**src/rtl/fetch_aligner.sv**
```systemverilog
// Instruction fetch aligner: word-aligned fetches into a 4-halfword queue, presenting
// one aligned 16-bit (RVC) or 32-bit instruction per handshake, with PC redirect.
module fetch_aligner #(
  parameter logic [31:0] RESET = 32'h0000_0000
) (
  input  logic        I_clk,
  input  logic        I_rst,
  output logic [31:0] O_mem_addr,
  output logic        O_mem_req,
  input  logic [31:0] I_mem_rdata,
  input  logic        I_mem_rvalid,
  output logic [31:0] O_inst,
  output logic [31:0] O_inst_pc,
  output logic        O_inst_valid,
  output logic        O_is_compressed,
  input  logic        I_inst_ready,
  input  logic        I_redirect,
  input  logic [31:0] I_redirect_pc
);

  logic [63:0] hq_q, hq_d, hq_shift;
  logic [2:0]  cnt_q, cnt_nxt, base, n_pop, n_push;
  logic [31:0] pc_q, fetch_q;
  logic        pending_q, discard_q, skip_low_q;

  logic [15:0] hq0, hq1;
  logic        is_rvc, inst_valid, pop, rv_eff, push, mem_req;
  logic [15:0] first_hw;

  assign hq0    = hq_q[15:0];
  assign hq1    = hq_q[31:16];
  assign is_rvc = (hq0[1:0] != 2'b11);

  assign inst_valid = is_rvc ? (cnt_q >= 3'd1) : (cnt_q >= 3'd2);
  assign pop        = inst_valid & I_inst_ready & ~I_redirect;
  assign n_pop      = !pop ? 3'd0 : (is_rvc ? 3'd1 : 3'd2);

  // A response is only meaningful if we actually have a request outstanding.
  assign rv_eff   = I_mem_rvalid & pending_q;
  assign push     = rv_eff & ~discard_q & ~I_redirect;
  assign n_push   = !push ? 3'd0 : (skip_low_q ? 3'd1 : 3'd2);
  assign first_hw = skip_low_q ? I_mem_rdata[31:16] : I_mem_rdata[15:0];

  assign base    = cnt_q - n_pop;
  assign cnt_nxt = base + n_push;

  // Requesting only when at most 2 halfwords are queued guarantees room for the reply.
  assign mem_req = I_rst & ~I_redirect & (~pending_q | rv_eff)
                 & ~(discard_q & pending_q) & (cnt_nxt <= 3'd2);

  always_comb begin
    hq_shift = hq_q;
    case (n_pop)
      3'd1:    hq_shift = {16'h0000, hq_q[63:16]};
      3'd2:    hq_shift = {32'h0000_0000, hq_q[63:32]};
      default: hq_shift = hq_q;
    endcase
    hq_d = hq_shift;
    for (int i = 0; i < 4; i++) begin
      if (push && (base == 3'(i)))
        hq_d[16*i +: 16] = first_hw;
      if (push && !skip_low_q && ((base + 3'd1) == 3'(i)))
        hq_d[16*i +: 16] = I_mem_rdata[31:16];
    end
  end

  always_ff @(posedge I_clk or negedge I_rst) begin
    if (!I_rst) begin
      hq_q       <= '0;
      cnt_q      <= '0;
      pc_q       <= RESET & ~32'h1;
      fetch_q    <= RESET & ~32'h3;
      skip_low_q <= RESET[1];
      pending_q  <= 1'b0;
      discard_q  <= 1'b0;
    end else if (I_redirect) begin
      cnt_q      <= '0;
      pc_q       <= I_redirect_pc & ~32'h1;
      fetch_q    <= I_redirect_pc & ~32'h3;
      skip_low_q <= I_redirect_pc[1];
      // A request still in flight must have its reply dropped when it lands.
      pending_q  <= pending_q & ~I_mem_rvalid;
      discard_q  <= pending_q & ~I_mem_rvalid;
    end else begin
      hq_q  <= hq_d;
      cnt_q <= cnt_nxt;
      if (pop)
        pc_q <= pc_q + (is_rvc ? 32'd2 : 32'd4);
      if (mem_req) begin
        fetch_q   <= fetch_q + 32'd4;
        pending_q <= 1'b1;
      end else if (rv_eff) begin
        pending_q <= 1'b0;
      end
      if (rv_eff && discard_q)
        discard_q <= 1'b0;
      if (push)
        skip_low_q <= 1'b0;
    end
  end

  assign O_mem_req       = mem_req;
  assign O_mem_addr      = mem_req ? fetch_q : 32'h0;
  assign O_inst_valid    = inst_valid;
  assign O_is_compressed = inst_valid & is_rvc;
  assign O_inst          = !inst_valid ? 32'h0 : (is_rvc ? {16'h0000, hq0} : {hq1, hq0});
  assign O_inst_pc       = inst_valid ? pc_q : 32'h0;

endmodule
```
**config.mk**
```make
export PLATFORM = asap7
export DESIGN_NAME = fetch_aligner
export DESIGN_NICKNAME = d
export VERILOG_FILES = /design/src/rtl/fetch_aligner.sv
export SDC_FILE = /design/constraint.sdc
export NUM_CORES = 1
export LEC_CHECK = 0
export BUFFER_PORTS_ARGS = -buffer_cell BUFx2_ASAP7_75t_R
export CAP_MARGIN = 20
export CORE_MARGIN = 2
export CORE_UTILIZATION = 60
export CORNER = BC
export DETAILED_ROUTE_END_ITERATION = 8
export GPL_TIMING_DRIVEN = 0
export PLACE_DENSITY = 0.91
export SYNTH_ARGS = -nofsm -noshare
export SYNTH_HDL_FRONTEND = slang
export SYNTH_SLANG_ARGS = --single-unit
```
**constraint.sdc**
```tcl
# times in ps, capacitances in fF
create_clock -name I_clk -period 870 [get_ports I_clk]
set_input_delay 174 -clock I_clk [delete_from_list [all_inputs] [get_ports I_clk]]
set_output_delay 174 -clock I_clk [all_outputs]
set_load 2 [all_outputs]
```
=== Word level (Yosys, flattened, before mapping) ===
Index checks and enable logic that the tools add are counted.

* Register bits: 134
* Output and inout bits: 99

* Add/subtract/negate cells: 5
* $lt $le $gt $ge: 3
* Equal/unequal tests: 9
* Mux-type cells: 32
* Bitwise gates (word level): 18
* Reductions and logical operators: 26

{| class="wikitable"
|+ Operator list
! operator !! count
|-
| $mux 32 || 8
|-
| $mux 16 || 9
|-
| $pmux 64 s2 || 1
|-
| $add 32x3->32 || 1
|-
| $add 32x3->32 const B || 1
|-
| $reduce_bool 4->1 || 4
|-
| $and 1x1->1 || 12
|-
| $eq 3x2->1 const B || 4
|-
| $logic_and 1x1->1 || 10
|-
| $mux 1 || 8
|-
| $mux 2 || 4
|-
| $reduce_and 2->1 || 4
|-
| $reduce_bool 2->1 || 4
|-
| $eq 3x1->1 const B || 2
|-
| $logic_not 3->1 || 2
|-
| $mux 3 || 2
|-
| $not 1->1 || 5
|-
| $add 3x1->3 const B || 1
|-
| $add 3x2->3 || 1
|-
| $ge 3x1->1 const B || 1
|-
| $ge 3x2->1 const B || 1
|-
| $le 3x2->1 const B || 1
|-
| $reduce_bool 3->1 || 1
|-
| $sub 3x2->3 || 1
|-
| other kinds (5) || 5
|}

=== Depth between registers and ports, before layout ===
Gate-level depths: netlist of the first run.

* Depth after elaboration: 11
* Depth in mapped cells: 17

=== Worst setup path before layout of the first run ===
No wires, ideal clock.

* Kind: input to output
* Start point: input I_redirect
* End point: output O_mem_addr[20]
* Data arrival time: 543.7 ps
* Setup slack: 152.3 ps
* Stages: 15
* Buffers on the path: 5
* Cells stage by stage: BUFx3 INVx3 AND4x1 INVx1 BUFx2 BUFx2 FAx1 INVx1 AND5x1 OAI21x1 AO221x1 INVx2 BUFx3 BUFx2 AND2x2

* Word-level cells in the longest chain between the ends: 8
* Elaborated cells between the ends (all ways): 13

{| class="wikitable"
|+ Ends and longest elaborated chain
! element !! RTL line !! source
|-
| start: declaration || 17 || <nowiki>input logic I_redirect,</nowiki>
|-
| $not 1->1 (no line) * || - ||
|-
| $and 1x1->1 || 35 || <nowiki>assign pop = inst_valid & I_inst_ready & ~I_redirect;</nowiki>
|-
| $mux 2 || 36 || <nowiki>assign n_pop = !pop ? 3'd0 : (is_rvc ? 3'd1 : 3'd2);</nowiki>
|-
| $sub 3x2->3 || 44 || <nowiki>assign base = cnt_q - n_pop;</nowiki>
|-
| $add 3x2->3 || 45 || <nowiki>assign cnt_nxt = base + n_push;</nowiki>
|-
| $le 3x2->1 || 49 || <nowiki>& ~(discard_q & pending_q) & (cnt_nxt <= 3'd2);</nowiki>
|-
| $and 1x1->1 * || 49 ||
|-
| named net O_mem_req || 9 || <nowiki>output logic O_mem_req,</nowiki>
|-
| $mux 32 * || 103 || <nowiki>assign O_mem_addr = mem_req ? fetch_q : 32'h0;</nowiki>
|-
| end: declaration || 8 || <nowiki>output logic [31:0] O_mem_addr,</nowiki>
|}

Mark *: on every way through the listed nets, which the timed path passes. The rest lies on a longest branch.

=== Final worst setup path of the first run ===
* Start point: input I_redirect
* End point: output O_mem_addr[7]

* Word-level cells in the longest chain between the ends: 8
* Elaborated cells between the ends (all ways): 13

{| class="wikitable"
|+ Ends and longest elaborated chain
! element !! RTL line
|-
| $not 1->1 (no line) * || -
|-
| $and 1x1->1 || 35
|-
| $mux 2 || 36
|-
| $sub 3x2->3 || 44
|-
| $add 3x2->3 || 45
|-
| $le 3x2->1 || 49
|-
| $and 1x1->1 * || 49
|-
| $mux 32 * || 103
|}

Mark *: on every way between the ends. The rest lies on a longest branch, timed or not.

==> results_dict.tcl, run 1 <==
set metrics [dict create \
    finalCritPeriodShare_pct 91.4 \
    cts_resized 0 \
    drive_above_1_share_pct 38.3 \
    finalWorstSetupSlack_ps 74.4 \
    port_buffers 161 \
    synth.avg_cell_area_sq_um 0.132 \
    ys_ff_latch 131 \
    ir_worst_vdd_mv 2.05 \
    viasPerCell 8.07 \
    fp.dieW_microns 19.4 \
    routed_wl_microns 4110 \
    worst_pin_slew_ps 115 \
    drc 0 \
    clk_path_buf_depth 2 \
    critPathCaptureType "output port" \
    final_nets 1468 \
    final_cells 1523 \
    wire_per_inst_microns 2.70 \
    synth_ff_type "DFFASRHQNx1" \
    fin_skew_ps 4.74 \
    layout_common_cells "BUFx2 (232), DFFASRHQNx1 (131), TIEHIx1 (131), NOR2x1 (127), AND2x2 (124)" \
    place_congestion 0.637 \
    hp-class "reg -> reg" \
    dpl.hpwl_microns 3140 \
    antenna_cells 0 \
    slew_viol_final 0 \
    htreeDepth 4 \
    p_per_area_nw_per_um2 5000 \
    clock_latency_ps 64 \
    grt_overflow 0 \
    min_to "hq_q[11]" \
    fmax_mhz 1260 \
    grt_max_degree 50 \
    crit_arrival_ps 622 \
    cts_made_buffers 17 \
    track_usage_pct 12.7 \
    syn_inst 1084 \
    maxCapViolCount 0 \
    start_util_pct 61.6 \
    synth-async-reset-ratio_pct 100 \
    r2r-start "hq_q[1]" \
    hold_start "hq_q[11]" \
    die_h_microns 19.4 \
    min_path_cells 1 \
    ys_seq_area_share_pct 34.7 \
    clock_sinks 131 \
    grt_first_pass_wirelength_microns 6130 \
    clkSlewWorstSetupHoldPaths_ps 12 \
    required_ps 696 \
    drt_iter0_markers 497 \
    min_period_ps 796 \
    cts_tree "done" \
    grt_pass1_vias 10910 \
    dr.pass1.iters 4 \
    ios 168 \
    cts_setup_buffers 0 \
    core_sq_um 232 \
    r2r_cells 15 \
    vias 12291 \
    worstPathMaxFanout 10 \
    outcome "finished, final reports clean" \
    cts-root-buf "BUFx4" \
    drtAntennaViolNets 0 \
    cp-start-kind "input port" \
    dp_cells 1491 \
    layout_commonest_cell "BUFx2" \
    rr_endpoint "fetch_q[28]" \
    hold_buffers 0 \
    netlist_area_sq_um 143 \
    power.leakage_nw 93.2 \
    tns_ps 0 \
    setup_viol 0 \
    ys_types 45 \
    die_area_sq_um 378 \
    reg2reg_slack_ps 366 \
    rsz0062_at_grt "no" \
    rows 56 \
    max_slew_margin_pct 64.0 \
    hold_violations 0 \
    ys_warn_count 1 \
    criticalPathCategory "in -> out" \
    areaGrowthSynthToFinish_pct 18.9 \
    pre_cts_slack_ps 85.7 \
]
[stage by stage]
stage,total power [mW],hold WS [ps],util (%),cell area [sq um]
after detailed placement,0.586,40.5,70.9,164
after CTS,0.844,40.8,73.3,170
after global routing,0.868,42.2,73.3,170
final,0.850,40.5,73.3,170
after floorplan,0.529,38.8,-,149
after global placement,0.581,40.1,70.6,164
[area by class of cell]
cell class,instances,area (sq um)
clock buffer,24,4.83
buffer,88,7.00
sequential,131,49.7
inverter,88,3.94
clock inverter,8,0.714
timing repair buffer,163,12.4
tap,112,3.27
tie,134,5.86
multi-input combinational,775,82.2
fill,1182,62.0
[report_power, final]
part	leakage, nW	switching, mW	internal (mW)
sequential	14.9	0.0575	0.258
clock	5.12	0.101	0.160
combinational	73.2	0.132	0.140
total	93.2	0.291	0.559
[registers in the layout, indices dropped and copies added (netlist names)]
name,cells
cnt_q,3
discard_q,1
fetch_q,30
hq_q,64
pc_q,31
pending_q,1
skip_low_q,1
[worst max-delay path by stage]
| stage | from | endpoint | slack (ps) | cells after the start |
|---|---|---|---|---|
| final | I_redirect | O_mem_addr[7] | 74 | 16 |
| after global placement | I_redirect | O_mem_addr[10] | 86 | 16 |
| after CTS | I_redirect | O_mem_addr[7] | 85 | 16 |
| after global routing | I_redirect | O_mem_addr[7] | 54 | 16 |
| after detailed placement | I_redirect | O_mem_addr[19] | 86 | 16 |
| after floorplan | I_redirect | O_mem_addr[20] | 152 | 15 |
[synthesized netlist by cell type, types with 11 or more instances]
cell | n | area share (%)
AND2x2 | 124 | 7.6
AND3x1 | 34 | 2.1
AOI211x1 | 18 | 2.2
DFFASRHQNx1 | 131 | 35
INVx1 | 85 | 2.6
OA211x2 | 25 | 2.0
BUFx2 | 72 | 3.7
NAND2x1 | 39 | 2.4
OR2x2 | 18 | 1.1
AO21x1 | 74 | 4.5
AO221x1 | 29 | 3.0
AO32x1 | 19 | 1.6
OR3x1 | 63 | 3.9
OAI21x1 | 39 | 3.2
OR4x1 | 19 | 1.4
AO222x2 | 17 | 2.1
XNOR2x2 | 11 | 1.2
NOR2x1 | 127 | 7.8
OA21x2 | 20 | 1.4
OR5x1 | 13 | 1.1
[kinds of logic after synthesis]
group / after synthesis / share of synthesized area, %
compound gates: 285 / 24.8
xor+xnor: 21 / 2.36
fa+ha+maj: 1 / 0.143
buf+inv: 176 / 7.65
flops: 131 / 34.7
other cells: 2 / 0.0612
simple gates: 468 / 30.2
[metal layers]
layer	global-route usage [%]	vias up	wire, microns
M4	5.35	213	805
M6	0	0	2
M2	28.5	6312	1190
M5	3.81	2	196
M3	24.5	1437	1920
M1	-	4327	-
M7	0	-	0
[worst max-delay path, cell delays in order]
cell and delay (ps):
BUFx3 17, INVx3 15, AND4x1 31, INVx1 20
BUFx2 30, BUFx2 35, FAx1 79, INVx1 27
AND5x1 44, OAI21x1 11, AO221x1 29, INVx2 15
BUFx3 23, BUFx2 26, AND2x2 19, BUFx2 15
No activity file was read; power rests on OpenSTA's default activity.
==> run 2: changes to the inputs <==
Settings changed: BUFFER_PORTS_ARGS -buffer_cell BUFx2_ASAP7_75t_R to not set, DONT_BUFFER_PORTS set to 1, GPL_ROUTABILITY_DRIVEN set to 1, PLACE_DENSITY 0.91 to 0.84.
==> run 2 against run 1 <==
  * Core utilization is 5.3 points lower
  * Combinational power is 9.9% lower
  * First-iteration DRC count is 38% lower
  * Setup slack better by 6.4 ps
  * Sequential power hardly changed
  * Non-clock buffer count is 163 lower
  * Final cell count is 11% lower
  * Count of clock-buffer cells in the layout is 4 higher
  * Largest cell class unchanged
  * Flip-flop and latch count stayed put
  * Maximum frequency is 0.81% higher
  * Register-to-register slack worse by 2 ps
==> results_dict.tcl, run 2 (same netlist as run 1, synthesis figures left out) <==
set metrics [dict create \
    ios 168 \
    routed_wl_microns 3980 \
    largest_reg_flops 64 \
    fp.dieW_microns 19.4 \
    reg2reg_slack_ps 365 \
    fmax_mhz 1270 \
    wire_per_inst_microns 2.93 \
    cp-start-kind "input port" \
    clkSlewWorstSetupHoldPaths_ps 11 \
    largest-register "hq_q" \
    grt_overflow 0 \
    cts_made_buffers 17 \
    clock_sinks 131 \
    htreeDepth 4 \
    required_ps 696 \
    start_util_pct 61.6 \
    hp-class "reg -> reg" \
    crit_path_cell_trace "BUFx3 > INVx3 > AND4x1 > INVx1 > BUFx2 > BUFx2 > FAx1 > INVx1 > AND5x1 > OAI21x1 > AO221x1 > INVx2 > BUFx3 > BUFx2 > AND2x2" \
    p_per_area_nw_per_um2 5260 \
    total_power_mw 0.830 \
    setup_viol 0 \
    antenna_cells 0 \
    track_usage_pct 12.2 \
    drc 0 \
    final_cells 1360 \
    die_h_microns 19.4 \
    cts_setup_buffers 0 \
    outcome "finished, final reports clean" \
    fin_skew_ps 3.67 \
    worst-path-buf-inv 9 \
    drive_above_1_share_pct 30.3 \
    hold_buffers 0 \
    crit_arrival_ps 615 \
    final_nets 1305 \
    grt_first_pass_wirelength_microns 5870 \
    worstPathMaxFanout 10 \
    ir_worst_vdd_mv 1.74 \
    viasPerCell 8.62 \
    criticalPathCategory "in -> out" \
    cts_tree "done" \
    min_period_ps 789 \
    cpLargestDelayFamily "buffers and inverters" \
    fin_util_pct 68.0 \
    reg_top3 "hq_q: 64 flops, pc_q: 31 flops, fetch_q: 30 flops" \
    hold_violations 0 \
    clk_path_buf_depth 2 \
    worst_pin_slew_ps 247 \
    drtAntennaViolNets 0 \
    tns_ps 0 \
    grt_max_degree 133 \
    cts-root-buf "BUFx4" \
    rows 56 \
    maxCapViolCount 0 \
    slew_viol_final 0 \
    layout_common_cells "DFFASRHQNx1 (131), TIEHIx1 (131), NOR2x1 (127), AND2x2 (124), INVx1 (85)" \
    power.leakage_nw 83.7 \
    cts_resized 0 \
    cp_slowest_cell "FAx1" \
    dp_cells 1328 \
    drt_iter0_markers 310 \
    max_slew_margin_pct 22.7 \
    finalCritPeriodShare_pct 90.7 \
    dr.pass1.iters 6 \
    clock_latency_ps 63 \
    core_sq_um 232 \
    rsz0062_at_grt "no" \
    place_congestion 0.624 \
    critPathCaptureType "output port" \
    areaGrowthSynthToFinish_pct 10.3 \
    vias 11718 \
    port_buffers 0 \
    critPathMostFrequentCell "BUFx2" \
    dpl.hpwl_microns 3010 \
    die_area_sq_um 378 \
    slowest_delay_ps 78 \
    grt_pass1_vias 10150 \
]
run 2: final timing paths:
path,from,end,cells after the start
setup / recovery,I_redirect,O_mem_addr[20],15
setup reg to reg,hq_q[0],hq_q[56],13
hold / removal,hq_q[11],hq_q[11],1
max in group asynchronous,I_rst,fetch_q[29],0
min in group asynchronous,I_rst,hq_q[4],0
hold reg to reg,hq_q[11],hq_q[11],1
run 2: stage by stage:
stage | worst slack, ps | hold WS (ps) | cell area, sq um
global route | 67.4 | 43.2 | 158
CTS | 90.0 | 40.9 | 158
floorplan | 152 | 38.8 | 149
global placement | 91.2 | 40.0 | 152
detailed placement | 90.3 | 40.7 | 152
finish | 80.8 | 41.4 | 158
run 2: metal layers:
metal / wire length, microns / GRT usage [%]
M7: 0 / 0.0296
M6: 0 / 0
M5: 189 / 4.10
M4: 776 / 4.82
M3: 1800 / 22.7
M2: 1210 / 28.4
run 2: cell type report:
cell class | instances | area, sq um
plain buffers | 88 | 7.00
inverters | 88 | 3.94
clock buffers | 28 | 5.39
well taps | 112 | 3.27
tie cells | 134 | 5.86
clock inverters | 4 | 0.335
multi-input cells | 775 | 82.2
fillers | 1216 | 74.2
flip-flops and latches | 131 | 49.7
run 2: report_power, final:
group	switching [mW]	total, mW	internal (mW)
registers	0.0562	0.315	0.259
logic	0.118	0.245	0.127
clock network	0.0954	0.270	0.174
total	0.270	0.830	0.560
